**src/rtl/player_pkg.sv**
```systemverilog
// player_pkg: shared definitions for the music-player timing path.
// Holds the controller state encoding, the Timer BCD digit width and the default system clock rate.
package player_pkg;

  localparam int BCD_W          = 6;
  localparam int DEFAULT_CLK_HZ = 50_000_000;

  typedef enum logic [2:0] {
    ST_IDLE  = 3'd0,
    ST_PLAY  = 3'd1,
    ST_PAUSE = 3'd2,
    ST_FFWD  = 3'd3,
    ST_END   = 3'd4
  } player_state_e;

  // The Timer only advances, and the end of the track is only looked for, in these two states.
  function automatic logic is_running(input player_state_e s);
    return (s == ST_PLAY) || (s == ST_FFWD);
  endfunction

endpackage

```
**src/rtl/tick_divider.sv**
```systemverilog
// tick_divider: counts enabled clock cycles and emits a one-cycle tick once every CLK_HZ of them.
// The count holds while en is low, so a paused period resumes where it left off.
// clr zeroes the count and drops any tick that would otherwise come out of this edge.
// tick_due tells the parent, ahead of the edge, that tick is about to rise.
module tick_divider
  import player_pkg::*;
#(
  parameter int CLK_HZ = DEFAULT_CLK_HZ,
  parameter int DIV_W  = 26
) (
  input  logic clk,
  input  logic reset,
  input  logic en,
  input  logic clr,
  output logic tick,
  output logic tick_due
);

  localparam logic [DIV_W-1:0] LAST = DIV_W'(CLK_HZ - 1);

  logic [DIV_W-1:0] div_cnt;

  assign tick_due = en && !clr && (div_cnt == LAST);

  // Advance the period counter on enabled cycles and register the wrap as the tick
  always_ff @(posedge clk or negedge reset) begin
    if (!reset) begin
      div_cnt <= '0;
      tick    <= 1'b0;
    end else if (clr) begin
      div_cnt <= '0;
      tick    <= 1'b0;
    end else if (en) begin
      if (div_cnt == LAST) begin
        div_cnt <= '0;
      end else begin
        div_cnt <= div_cnt + DIV_W'(1);
      end
      tick <= tick_due;
    end else begin
      tick <= 1'b0;
    end
  end

endmodule

```
**src/rtl/playback_timer_ctrl.sv**
```systemverilog
// playback_timer_ctrl: play/pause/stop/fast-forward sequencer for the elapsed-time Timer.
// Generates the one-second count strobe, drives the Timer's reset, count and adder inputs,
// and compares the Timer readback against the track length to detect the end of the track.
module playback_timer_ctrl
  import player_pkg::*;
#(
  parameter int CLK_HZ  = DEFAULT_CLK_HZ,
  parameter int FF_STEP = 5,
  parameter int DIV_W   = 26
) (
  input  logic             clk,
  input  logic             reset,
  input  logic             play_pause,
  input  logic             stop,
  input  logic             ffwd,
  input  logic [BCD_W-1:0] len_m0,
  input  logic [BCD_W-1:0] len_s1,
  input  logic [BCD_W-1:0] len_s0,
  input  logic [BCD_W-1:0] cur_m0,
  input  logic [BCD_W-1:0] cur_s1,
  input  logic [BCD_W-1:0] cur_s0,
  output logic             tmr_clk,
  output logic             tmr_reset,
  output logic             tmr_count,
  output logic [BCD_W-1:0] tmr_adder,
  output logic [2:0]       state,
  output logic             track_done
);

  localparam logic [BCD_W-1:0] ADDER_PLAY = BCD_W'(1);
  localparam logic [BCD_W-1:0] ADDER_FF   = BCD_W'(FF_STEP);

  player_state_e state_q;
  logic          running;
  logic          reached;
  logic          go_end;
  logic          ff_next;
  logic          div_clr;
  logic          tick_due;

  // Digits are valid BCD of equal width, so the concatenations compare as time magnitudes.
  assign running = is_running(state_q);
  assign reached = running && ({cur_m0, cur_s1, cur_s0} >= {len_m0, len_s1, len_s0});
  assign go_end  = reached && !stop && !play_pause;
  assign ff_next = running && ffwd && !stop && !play_pause && !reached;
  assign div_clr = stop || go_end || (state_q == ST_IDLE) || (state_q == ST_END);
  assign state   = state_q;

  tick_divider #(
    .CLK_HZ (CLK_HZ),
    .DIV_W  (DIV_W)
  ) u_tick_divider (
    .clk      (clk),
    .reset    (reset),
    .en       (running),
    .clr      (div_clr),
    .tick     (tmr_clk),
    .tick_due (tick_due)
  );

  // Transport FSM: stop beats play_pause, which beats end detection, which beats ffwd
  always_ff @(posedge clk or negedge reset) begin
    if (!reset) begin
      state_q    <= ST_IDLE;
      tmr_reset  <= 1'b1;
      tmr_count  <= 1'b0;
      tmr_adder  <= ADDER_PLAY;
      track_done <= 1'b0;
    end else begin
      tmr_reset  <= 1'b0;
      track_done <= 1'b0;
      if (!tick_due) begin
        tmr_adder <= ff_next ? ADDER_FF : ADDER_PLAY;
      end
      if (stop) begin
        state_q   <= ST_IDLE;
        tmr_reset <= 1'b1;
        tmr_count <= 1'b0;
      end else if (play_pause) begin
        case (state_q)
          ST_IDLE, ST_PAUSE: begin
            state_q   <= ST_PLAY;
            tmr_count <= 1'b1;
          end
          ST_PLAY, ST_FFWD: begin
            state_q   <= ST_PAUSE;
            tmr_count <= 1'b0;
          end
          ST_END: begin
            state_q   <= ST_PLAY;
            tmr_reset <= 1'b1;
            tmr_count <= 1'b1;
          end
          default: begin
            state_q   <= ST_IDLE;
            tmr_count <= 1'b0;
          end
        endcase
      end else if (reached) begin
        state_q    <= ST_END;
        track_done <= 1'b1;
        tmr_count  <= 1'b0;
      end else if ((state_q == ST_PLAY) && ffwd) begin
        state_q <= ST_FFWD;
      end else if ((state_q == ST_FFWD) && !ffwd) begin
        state_q <= ST_PLAY;
      end
    end
  end

endmodule

```
**config.mk**
```make
export PLATFORM = asap7
export DESIGN_NAME = playback_timer_ctrl
export DESIGN_NICKNAME = d
export VERILOG_FILES = /design/src/rtl/player_pkg.sv /design/src/rtl/tick_divider.sv /design/src/rtl/playback_timer_ctrl.sv
export SDC_FILE = /design/constraint.sdc
export NUM_CORES = 1
export LEC_CHECK = 0
export ABC_CLOCK_PERIOD_IN_PS = 370
export BUFFER_PORTS_ARGS = -buffer_cell BUFx2_ASAP7_75t_R
export CAP_MARGIN = 20
export CORE_ASPECT_RATIO = 1.4
export CORE_UTILIZATION = 40
export CORNER = TC
export CTS_CLUSTER_DIAMETER = 30
export DETAILED_ROUTE_END_ITERATION = 10
export MAX_ROUTING_LAYER = M5
export SLEW_MARGIN = 10
export SYNTH_ARGS = -nofsm -noshare
export SYNTH_HDL_FRONTEND = slang
export SYNTH_HIERARCHICAL = 1
export SYNTH_MINIMUM_KEEP_SIZE = 0
export SYNTH_SLANG_ARGS = --single-unit
```
**constraint.sdc**
```tcl
# times in ps, capacitances in fF
create_clock -name clk -period 370 [get_ports clk]
set_clock_uncertainty 5 [all_clocks]
set_input_delay 18.5 -clock clk [delete_from_list [all_inputs] [get_ports clk]]
set_output_delay 18.5 -clock clk [all_outputs]
set_load 0.5 [all_outputs]
```
==> results of run 1 <==
[timing repair]
action / CTS / global route
setup buffers: 0 / 0
hold buffers: 9 / 0
hold endpoints to repair: 40 / 0
[cell type report]
cell class / count / area, µm² / share of cell area, %
timing repair buffer: 77 / 5.90 / 12.4
inverter: 43 / 2.00 / 4.18
tie: 39 / 1.71 / 3.57
multi-input combinational: 196 / 21.9 / 45.9
clock inverter: 2 / 0.190 / 0.397
sequential: 34 / 12.9 / 27.0
tap: 84 / 2.45 / 5.13
clock buffer: 6 / 0.714 / 1.50
[worst register-to-register path, stage by stage (launching register included)]
cell         delay (ps)
DFFASRHQNx1          75
INVx1                24
AND2x2               33
OA21x2               27
AO221x2              44
OR2x2                35
AND5x1               42
XNOR2x2              25
AND2x2               19
[metal layers]
layer / vias to the layer above / share of wire (%)
M1: 1172 / -
M6: 0 / 0
M3: 145 / 55
M7: - / 0
M2: 1602 / 36
M5: 0 / 3.0
M4: 20 / 5.6
[registers in the layout, indices dropped and copies added (netlist names)]
signal,count
u_tick_divider/tick,1
tmr_adder,1
state,3
track_done,1
tmr_count,1
tmr_reset,1
u_tick_divider/div_cnt,26
[logic make-up (layout without fill, tap and decap cells)]
kind of cell / after synthesis / count (layout) / share of synthesized area, %
simple gates: 124 / 124 / 31.4
other cells: 3 / 39 / 0.342
flops: 34 / 34 / 33.6
buf+inv: 63 / 128 / 9.15
compound gates: 46 / 46 / 14.6
fa+ha+maj: 2 / 2 / 0.683
xor+xnor: 24 / 24 / 10.2
[worst max path at each step]
stage / endpoint / slack (ps) / from
after floorplan: u_tick_divider/div_cnt[23] / -2 / len_m0[1]
after global placement: u_tick_divider/div_cnt[17] / -22 / cur_m0[1]
after detailed placement: u_tick_divider/div_cnt[17] / -26 / cur_m0[1]
after CTS: u_tick_divider/div_cnt[23] / 25 / state[0]
after global routing: u_tick_divider/div_cnt[23] / 16 / state[0]
final: u_tick_divider/div_cnt[23] / 26 / state[0]
[cell usage in the layout (no fill, tap or decap), types with 12 or more instances in the layout]
| master | synthesis | layout |
|---|---|---|
| AO21x1 | 12 | 12 |
| BUFx3 | 1 | 20 |
| AND2x2 | 19 | 19 |
| BUFx2 | 17 | 57 |
| INVx1 | 42 | 38 |
| NOR2x1 | 19 | 18 |
| OR3x1 | 14 | 14 |
| TIEHIx1 | 2 | 35 |
| OR4x1 | 14 | 14 |
| DFFASRHQNx1 | 34 | 34 |
[stage by stage]
stage	power (mW)	util [%]	TNS, ps	hold WS (ps)
finish	0.199	51.3	0	5.39
global placement	0.119	49.7	-181	37.6
detailed placement	0.120	49.7	-225	38.0
CTS	0.200	51.3	0	3.89
floorplan	0.101	-	-3.92	-13.2
global route	0.207	51.3	0	3.08
[power groups by stage]
stage | combinational [mW] | clock [mW] | sequential, mW
floorplan | 0.0336 | 0 | 0.0672
global placement | 0.0511 | 0 | 0.0681
detailed placement | 0.0515 | 0 | 0.0682
CTS | 0.0532 | 0.0810 | 0.0661
global route | 0.0563 | 0.0846 | 0.0663
finish | 0.0530 | 0.0796 | 0.0661
==> impl_metrics.py, run 1 <==
metrics = {
    "status": {
        "status": "completed",
    },
    "clock_network": {
        "cts_made_buffers": 5,
        "clkTransAtPathRegs_ps": 24,
        "cts_resized": 0,
        "cts_tree": "built",
        "h-tree-depth": 2,
        "clk_path_buf_depth": 2,
        "insertion_delay_ps": 56,
        "cts-root-buf": "BUFx4",
        "numClockSinks": 34,
    },
    "global_routing": {
        "m4_usage_pct": 1.96,
        "grt_busiest_layer": "M3",
        "use_m2_pct": 13.4,
        "grt_max_degree": 20,
        "grt_pass1_vias": 2950,
        "grtUsageTotal_pct": 9.25,
        "grt-ovfl-total": 0,
        "grtUsagem3_pct": 16.5,
        "grt_pass1_wl_mm": 1.30,
    },
    "die": {
        "die-area_um2": 140,
        "num_rows": 42,
        "top_level_ports": 54,
        "die_x_um": 10.3,
        "core_region_area_um2": 93.1,
        "die_y_um": 13.6,
        "floorplan.initialDensity_pct": 41.3,
    },
    "worst_setup_path": {
        "rr_worst_depth": 8,
        "cp_common_cell": "AND2x2",
        "cp_max_fo": 6,
        "max_stage_delay_ps": 75,
        "rr_endpoint": "u_tick_divider/div_cnt[23]",
        "worst_setup_path_end_kind": "flop",
        "arrival_ps": 378,
        "startpoint_type": "flop",
        "timing.rr.start": "state[0]",
        "path_buf_inv": 1,
        "r2r_slack_ps": 26,
        "crit_required_ps": 405,
        "crit_cells": 8,
        "crit_family": "simple AND/OR/NAND/NOR gates",
        "slowest_stage": "DFFASRHQNx1",
        "crit_chain": "INVx1 -> AND2x2 -> OA21x2 -> AO221x2 -> OR2x2 -> AND5x1 -> XNOR2x2 -> AND2x2",
        "crit_type": "reg2reg",
    },
    "routing": {
        "drcViolationCount": 0,
        "vias": 2939,
        "vias_per_cell": 6.11,
        "dr.first_iter.drc_count": 36,
        "routed-wl-m3_um": 426,
        "route.m4.wl_um": 43,
        "routed_wl_um": 772,
        "drtPass1Iterations": 4,
        "wl_per_cell_um": 1.60,
        "antenna_left": 0,
        "m2Wirelength_um": 278,
    },
    "yosys": {
        "ys_seq_elements": 34,
        "syn_avg_cell_area_um2": 0.130,
        "synthTopCellsByArea": "DFFASRHQNx1 34%, INVx1 4.8%, AND2x2 4.3%, NOR2x1 4.3%, XNOR2x2 4.2%",
        "synth_area_um2": 38.4,
        "ys_seq_area_share_pct": 33.6,
        "synth_top_area_share_pct": 33.6,
        "synth_top_cell_by_area": "DFFASRHQNx1",
        "yosysUniqueCellTypes": 42,
        "synth_common_cells": "42 x INVx1, 34 x DFFASRHQNx1, 19 x AND2x2, 19 x NOR2x1, 17 x BUFx2",
        "yosys_warnings": 33,
        "synthCells": 296,
        "yosysMostFrequentCell": "INVx1",
        "synth_ff_type": "DFFASRHQNx1",
        "ys_async_sr_fraction_pct": 100,
    },
    "pwr": {
        "power.leakage_nw": 34.6,
        "combPwrFrac_pct": 26.7,
        "power_frac_seq_pct": 33.3,
        "p_sw_share_pct": 35.3,
        "p_switching_mw": 0.0701,
        "internal-power_mw": 0.129,
        "worst_ir_drop_vdd_mv": 1.52,
        "clkPwrFrac_pct": 40.0,
        "powerDensity_nw_per_um2": 4160,
    },
    "finish": {
        "area_growth_pct": 24.4,
        "final_cell_area_um2": 47.8,
        "final_nets": 437,
        "stdcell_count": 481,
        "drive_above_1_share_pct": 39.0,
        "antenna_cells": 0,
        "nFillCells": 514,
    },
    "timing": {
        "timing.final.max_slew_violations": 0,
        "layout_setup_ws_ps": 26.5,
        "period_share_pct": 92.8,
        "maxSlewHeadroom_pct": 74.0,
        "final.min_clock_period_ps": 344,
        "clock.fmax_mhz": 2910,
        "hold_viol": 0,
        "worst_pin_slew_ps": 83.1,
        "setup_viol": 0,
        "rsz0062_at_grt": "false",
    },
    "hold_path": {
        "hold_class": "in2reg",
        "holdPathEnd": "tmr_reset",
        "hold_depth": 3,
        "hp-start": "stop",
    },
    "placed_design": {
        "placed_cells": 464,
        "port-buffer-count": 48,
        "place_area_um2": 46.2,
        "preCtsSetupSlack_ps": -26.4,
        "gp_congestion": 0.590,
        "dp_hpwl_um": 622,
    },
    "flow_run": {
        "drv_cap": 0,
    },
}
No activity file was read; power rests on OpenSTA's default activity.
==> inputs of run 2 (changes only) <==
--- a/config.mk
+++ b/config.mk
@@ -14,6 +14,7 @@
 export CTS_CLUSTER_DIAMETER = 30
 export DETAILED_ROUTE_END_ITERATION = 10
 export MAX_ROUTING_LAYER = M5
+export PLACE_DENSITY = 0.61
 export SLEW_MARGIN = 10
 export SYNTH_ARGS = -nofsm -noshare
 export SYNTH_HDL_FRONTEND = slang
==> impl_metrics.py, run 2 (synthesis results as in run 1) <==
metrics = {
    "worst_setup_path": {
        "rr_worst_depth": 8,
        "startpoint_type": "flop",
        "max_stage_delay_ps": 74,
        "crit_type": "reg2reg",
        "crit_required_ps": 405,
        "crit_chain": "INVx1 -> AND2x2 -> OA21x2 -> AO221x2 -> NOR2x2 -> OR4x1 -> XOR2x2 -> AND2x2",
        "cp_common_cell": "AND2x2",
        "rr_endpoint": "u_tick_divider/div_cnt[22]",
        "timing.rr.start": "state[0]",
        "r2r_slack_ps": 26,
        "worst_setup_path_end_kind": "flop",
        "cp_max_fo": 5,
        "slowest_stage": "DFFASRHQNx1",
        "crit_start": "state[0]",
        "arrival_ps": 379,
    },
    "routing": {
        "drtPass1Iterations": 4,
        "routed-wl-m3_um": 414,
        "top_layer": "M5",
        "dr.first_iter.drc_count": 44,
        "m2Wirelength_um": 277,
        "antenna_left": 0,
        "route.m4.wl_um": 48,
        "vias_per_cell": 6.29,
        "wl_per_cell_um": 1.62,
        "drcViolationCount": 0,
        "routed_wl_um": 772,
        "vias": 2995,
    },
    "placed_design": {
        "gp_congestion": 0.607,
        "port-buffer-count": 48,
        "placed_cells": 462,
        "place_area_um2": 46.0,
        "dp_hpwl_um": 622,
    },
    "global_routing": {
        "grt-ovfl-total": 0,
        "grt_pass1_wl_mm": 1.29,
        "grtUsageTotal_pct": 9.14,
        "grt_max_degree": 35,
        "grt_pass1_vias": 2901,
    },
    "pwr": {
        "power.leakage_nw": 34.4,
        "powerDensity_nw_per_um2": 4250,
        "worst_ir_drop_vdd_mv": 1.53,
        "power.total_mw": 0.202,
    },
    "clock_network": {
        "h-tree-depth": 2,
        "cts-root-buf": "BUFx4",
        "numClockSinks": 34,
        "insertion_delay_ps": 55,
        "cts_tree": "built",
        "clk_path_buf_depth": 2,
        "cts_made_buffers": 5,
        "clkTransAtPathRegs_ps": 21,
    },
    "die": {
        "die_x_um": 10.3,
        "die-area_um2": 140,
        "top_level_ports": 54,
        "num_rows": 42,
        "floorplan.initialDensity_pct": 41.3,
        "core_region_area_um2": 93.1,
        "die_y_um": 13.6,
    },
    "finish": {
        "antenna_cells": 0,
        "final_cell_mix": "55 x BUFx2, 38 x INVx1, 35 x TIEHIx1, 34 x DFFASRHQNx1, 19 x AND2x2",
        "final_nets": 432,
        "final_cell_area_um2": 47.4,
        "regMostFlops": "u_tick_divider/div_cnt",
        "drive_above_1_share_pct": 38.3,
        "area_growth_pct": 23.5,
        "final_common_cell": "BUFx2",
        "largest_register_ffs": 26,
        "stdcell_count": 476,
    },
    "hold_path": {
        "hold_class": "in2async",
    },
    "timing": {
        "setup_viol": 0,
        "timing.final.max_slew_violations": 0,
        "clock.fmax_mhz": 2900,
        "timing.hold.ws_ps": -3.02,
        "period_share_pct": 93.1,
        "hold_viol": 12,
        "rsz0062_at_grt": "false",
        "maxSlewHeadroom_pct": 51.9,
        "fin_setup_tns_ps": 0,
        "worst_pin_slew_ps": 154,
        "final.min_clock_period_ps": 344,
    },
    "flow_run": {
        "drv_cap": 0,
    },
    "status": {
        "violations": "negative hold slack",
        "status": "complete, but fails checks",
    },
}
-- run 2: changes by cell type in the layout (fill, tap and decap cells not counted), sizes merged --
cell  change
INV       -2
BUF       -3
-- run 2: worst max path at each step --
stage	end	slack, ps	cells past startpoint
after global routing	u_tick_divider/div_cnt[22]	15	8
after CTS	u_tick_divider/div_cnt[22]	24	8
after global placement	u_tick_divider/div_cnt[17]	-17	13
final	u_tick_divider/div_cnt[22]	26	8
after detailed placement	u_tick_divider/div_cnt[17]	-20	13
after floorplan	u_tick_divider/div_cnt[23]	-2	12
-- run 2: area by class of cell --
cell class                 count  area, µm²
clock buffer                   8      0.962
fill                         527       45.6
inverter                      43       2.00
multi-input combinational    196       21.9
sequential                    34       12.9
tap                           84       2.45
tie                           39       1.71
timing repair buffer          72       5.51
-- run 2: power by group --
group | internal (mW) | total, mW | switching (mW) | leakage [nW]
clock | 0.0473 | 0.0842 | 0.0369 | 1.21
combinational | 0.0248 | 0.0512 | 0.0263 | 28.3
sequential | 0.0638 | 0.0662 | 0.00241 | 4.87
-- run 2: timing repair --
action / CTS / global route
resized for setup: 0 / 0
setup buffers: 0 / 0
hold endpoints to repair: 40 / 0
hold buffers: 6 / 0
-- run 2: worst max-delay path: cells and delay by family (launching register included) --
kind,cells,cell delay [ps]
DFF,1,74
xor gates and xnor gates,1,34
AOI/OAI and AO/OA,2,71
and+or+nand+nor,4,119
buffers and inverters,1,23
-- run 2: per-layer routing --
| metal | GRT usage (%) | up-vias |
|---|---|---|
| M4 | 1.45 | 38 |
| M6 | - | 0 |
| M3 | 15.6 | 167 |
| M1 | - | 1163 |
| M2 | 14.3 | 1627 |
| M5 | 2.66 | 0 |
| M7 | - | - |
-- run 2: metrics by stage --
| stage | util (%) | setup slack, ps | hold slack (ps) |
|---|---|---|---|
| 2_1_floorplan | - | -2.37 | -13.2 |
| 3_3_place_gp | 49.5 | -17.2 | 37.8 |
| 3_5_place_dp | 49.5 | -20.5 | 38.1 |
| 4_1_cts | 51.0 | 24.3 | 0.0554 |
| 5_1_grt | 51.0 | 15.4 | 0.740 |
| 6_report | 51.0 | 25.5 | -3.02 |
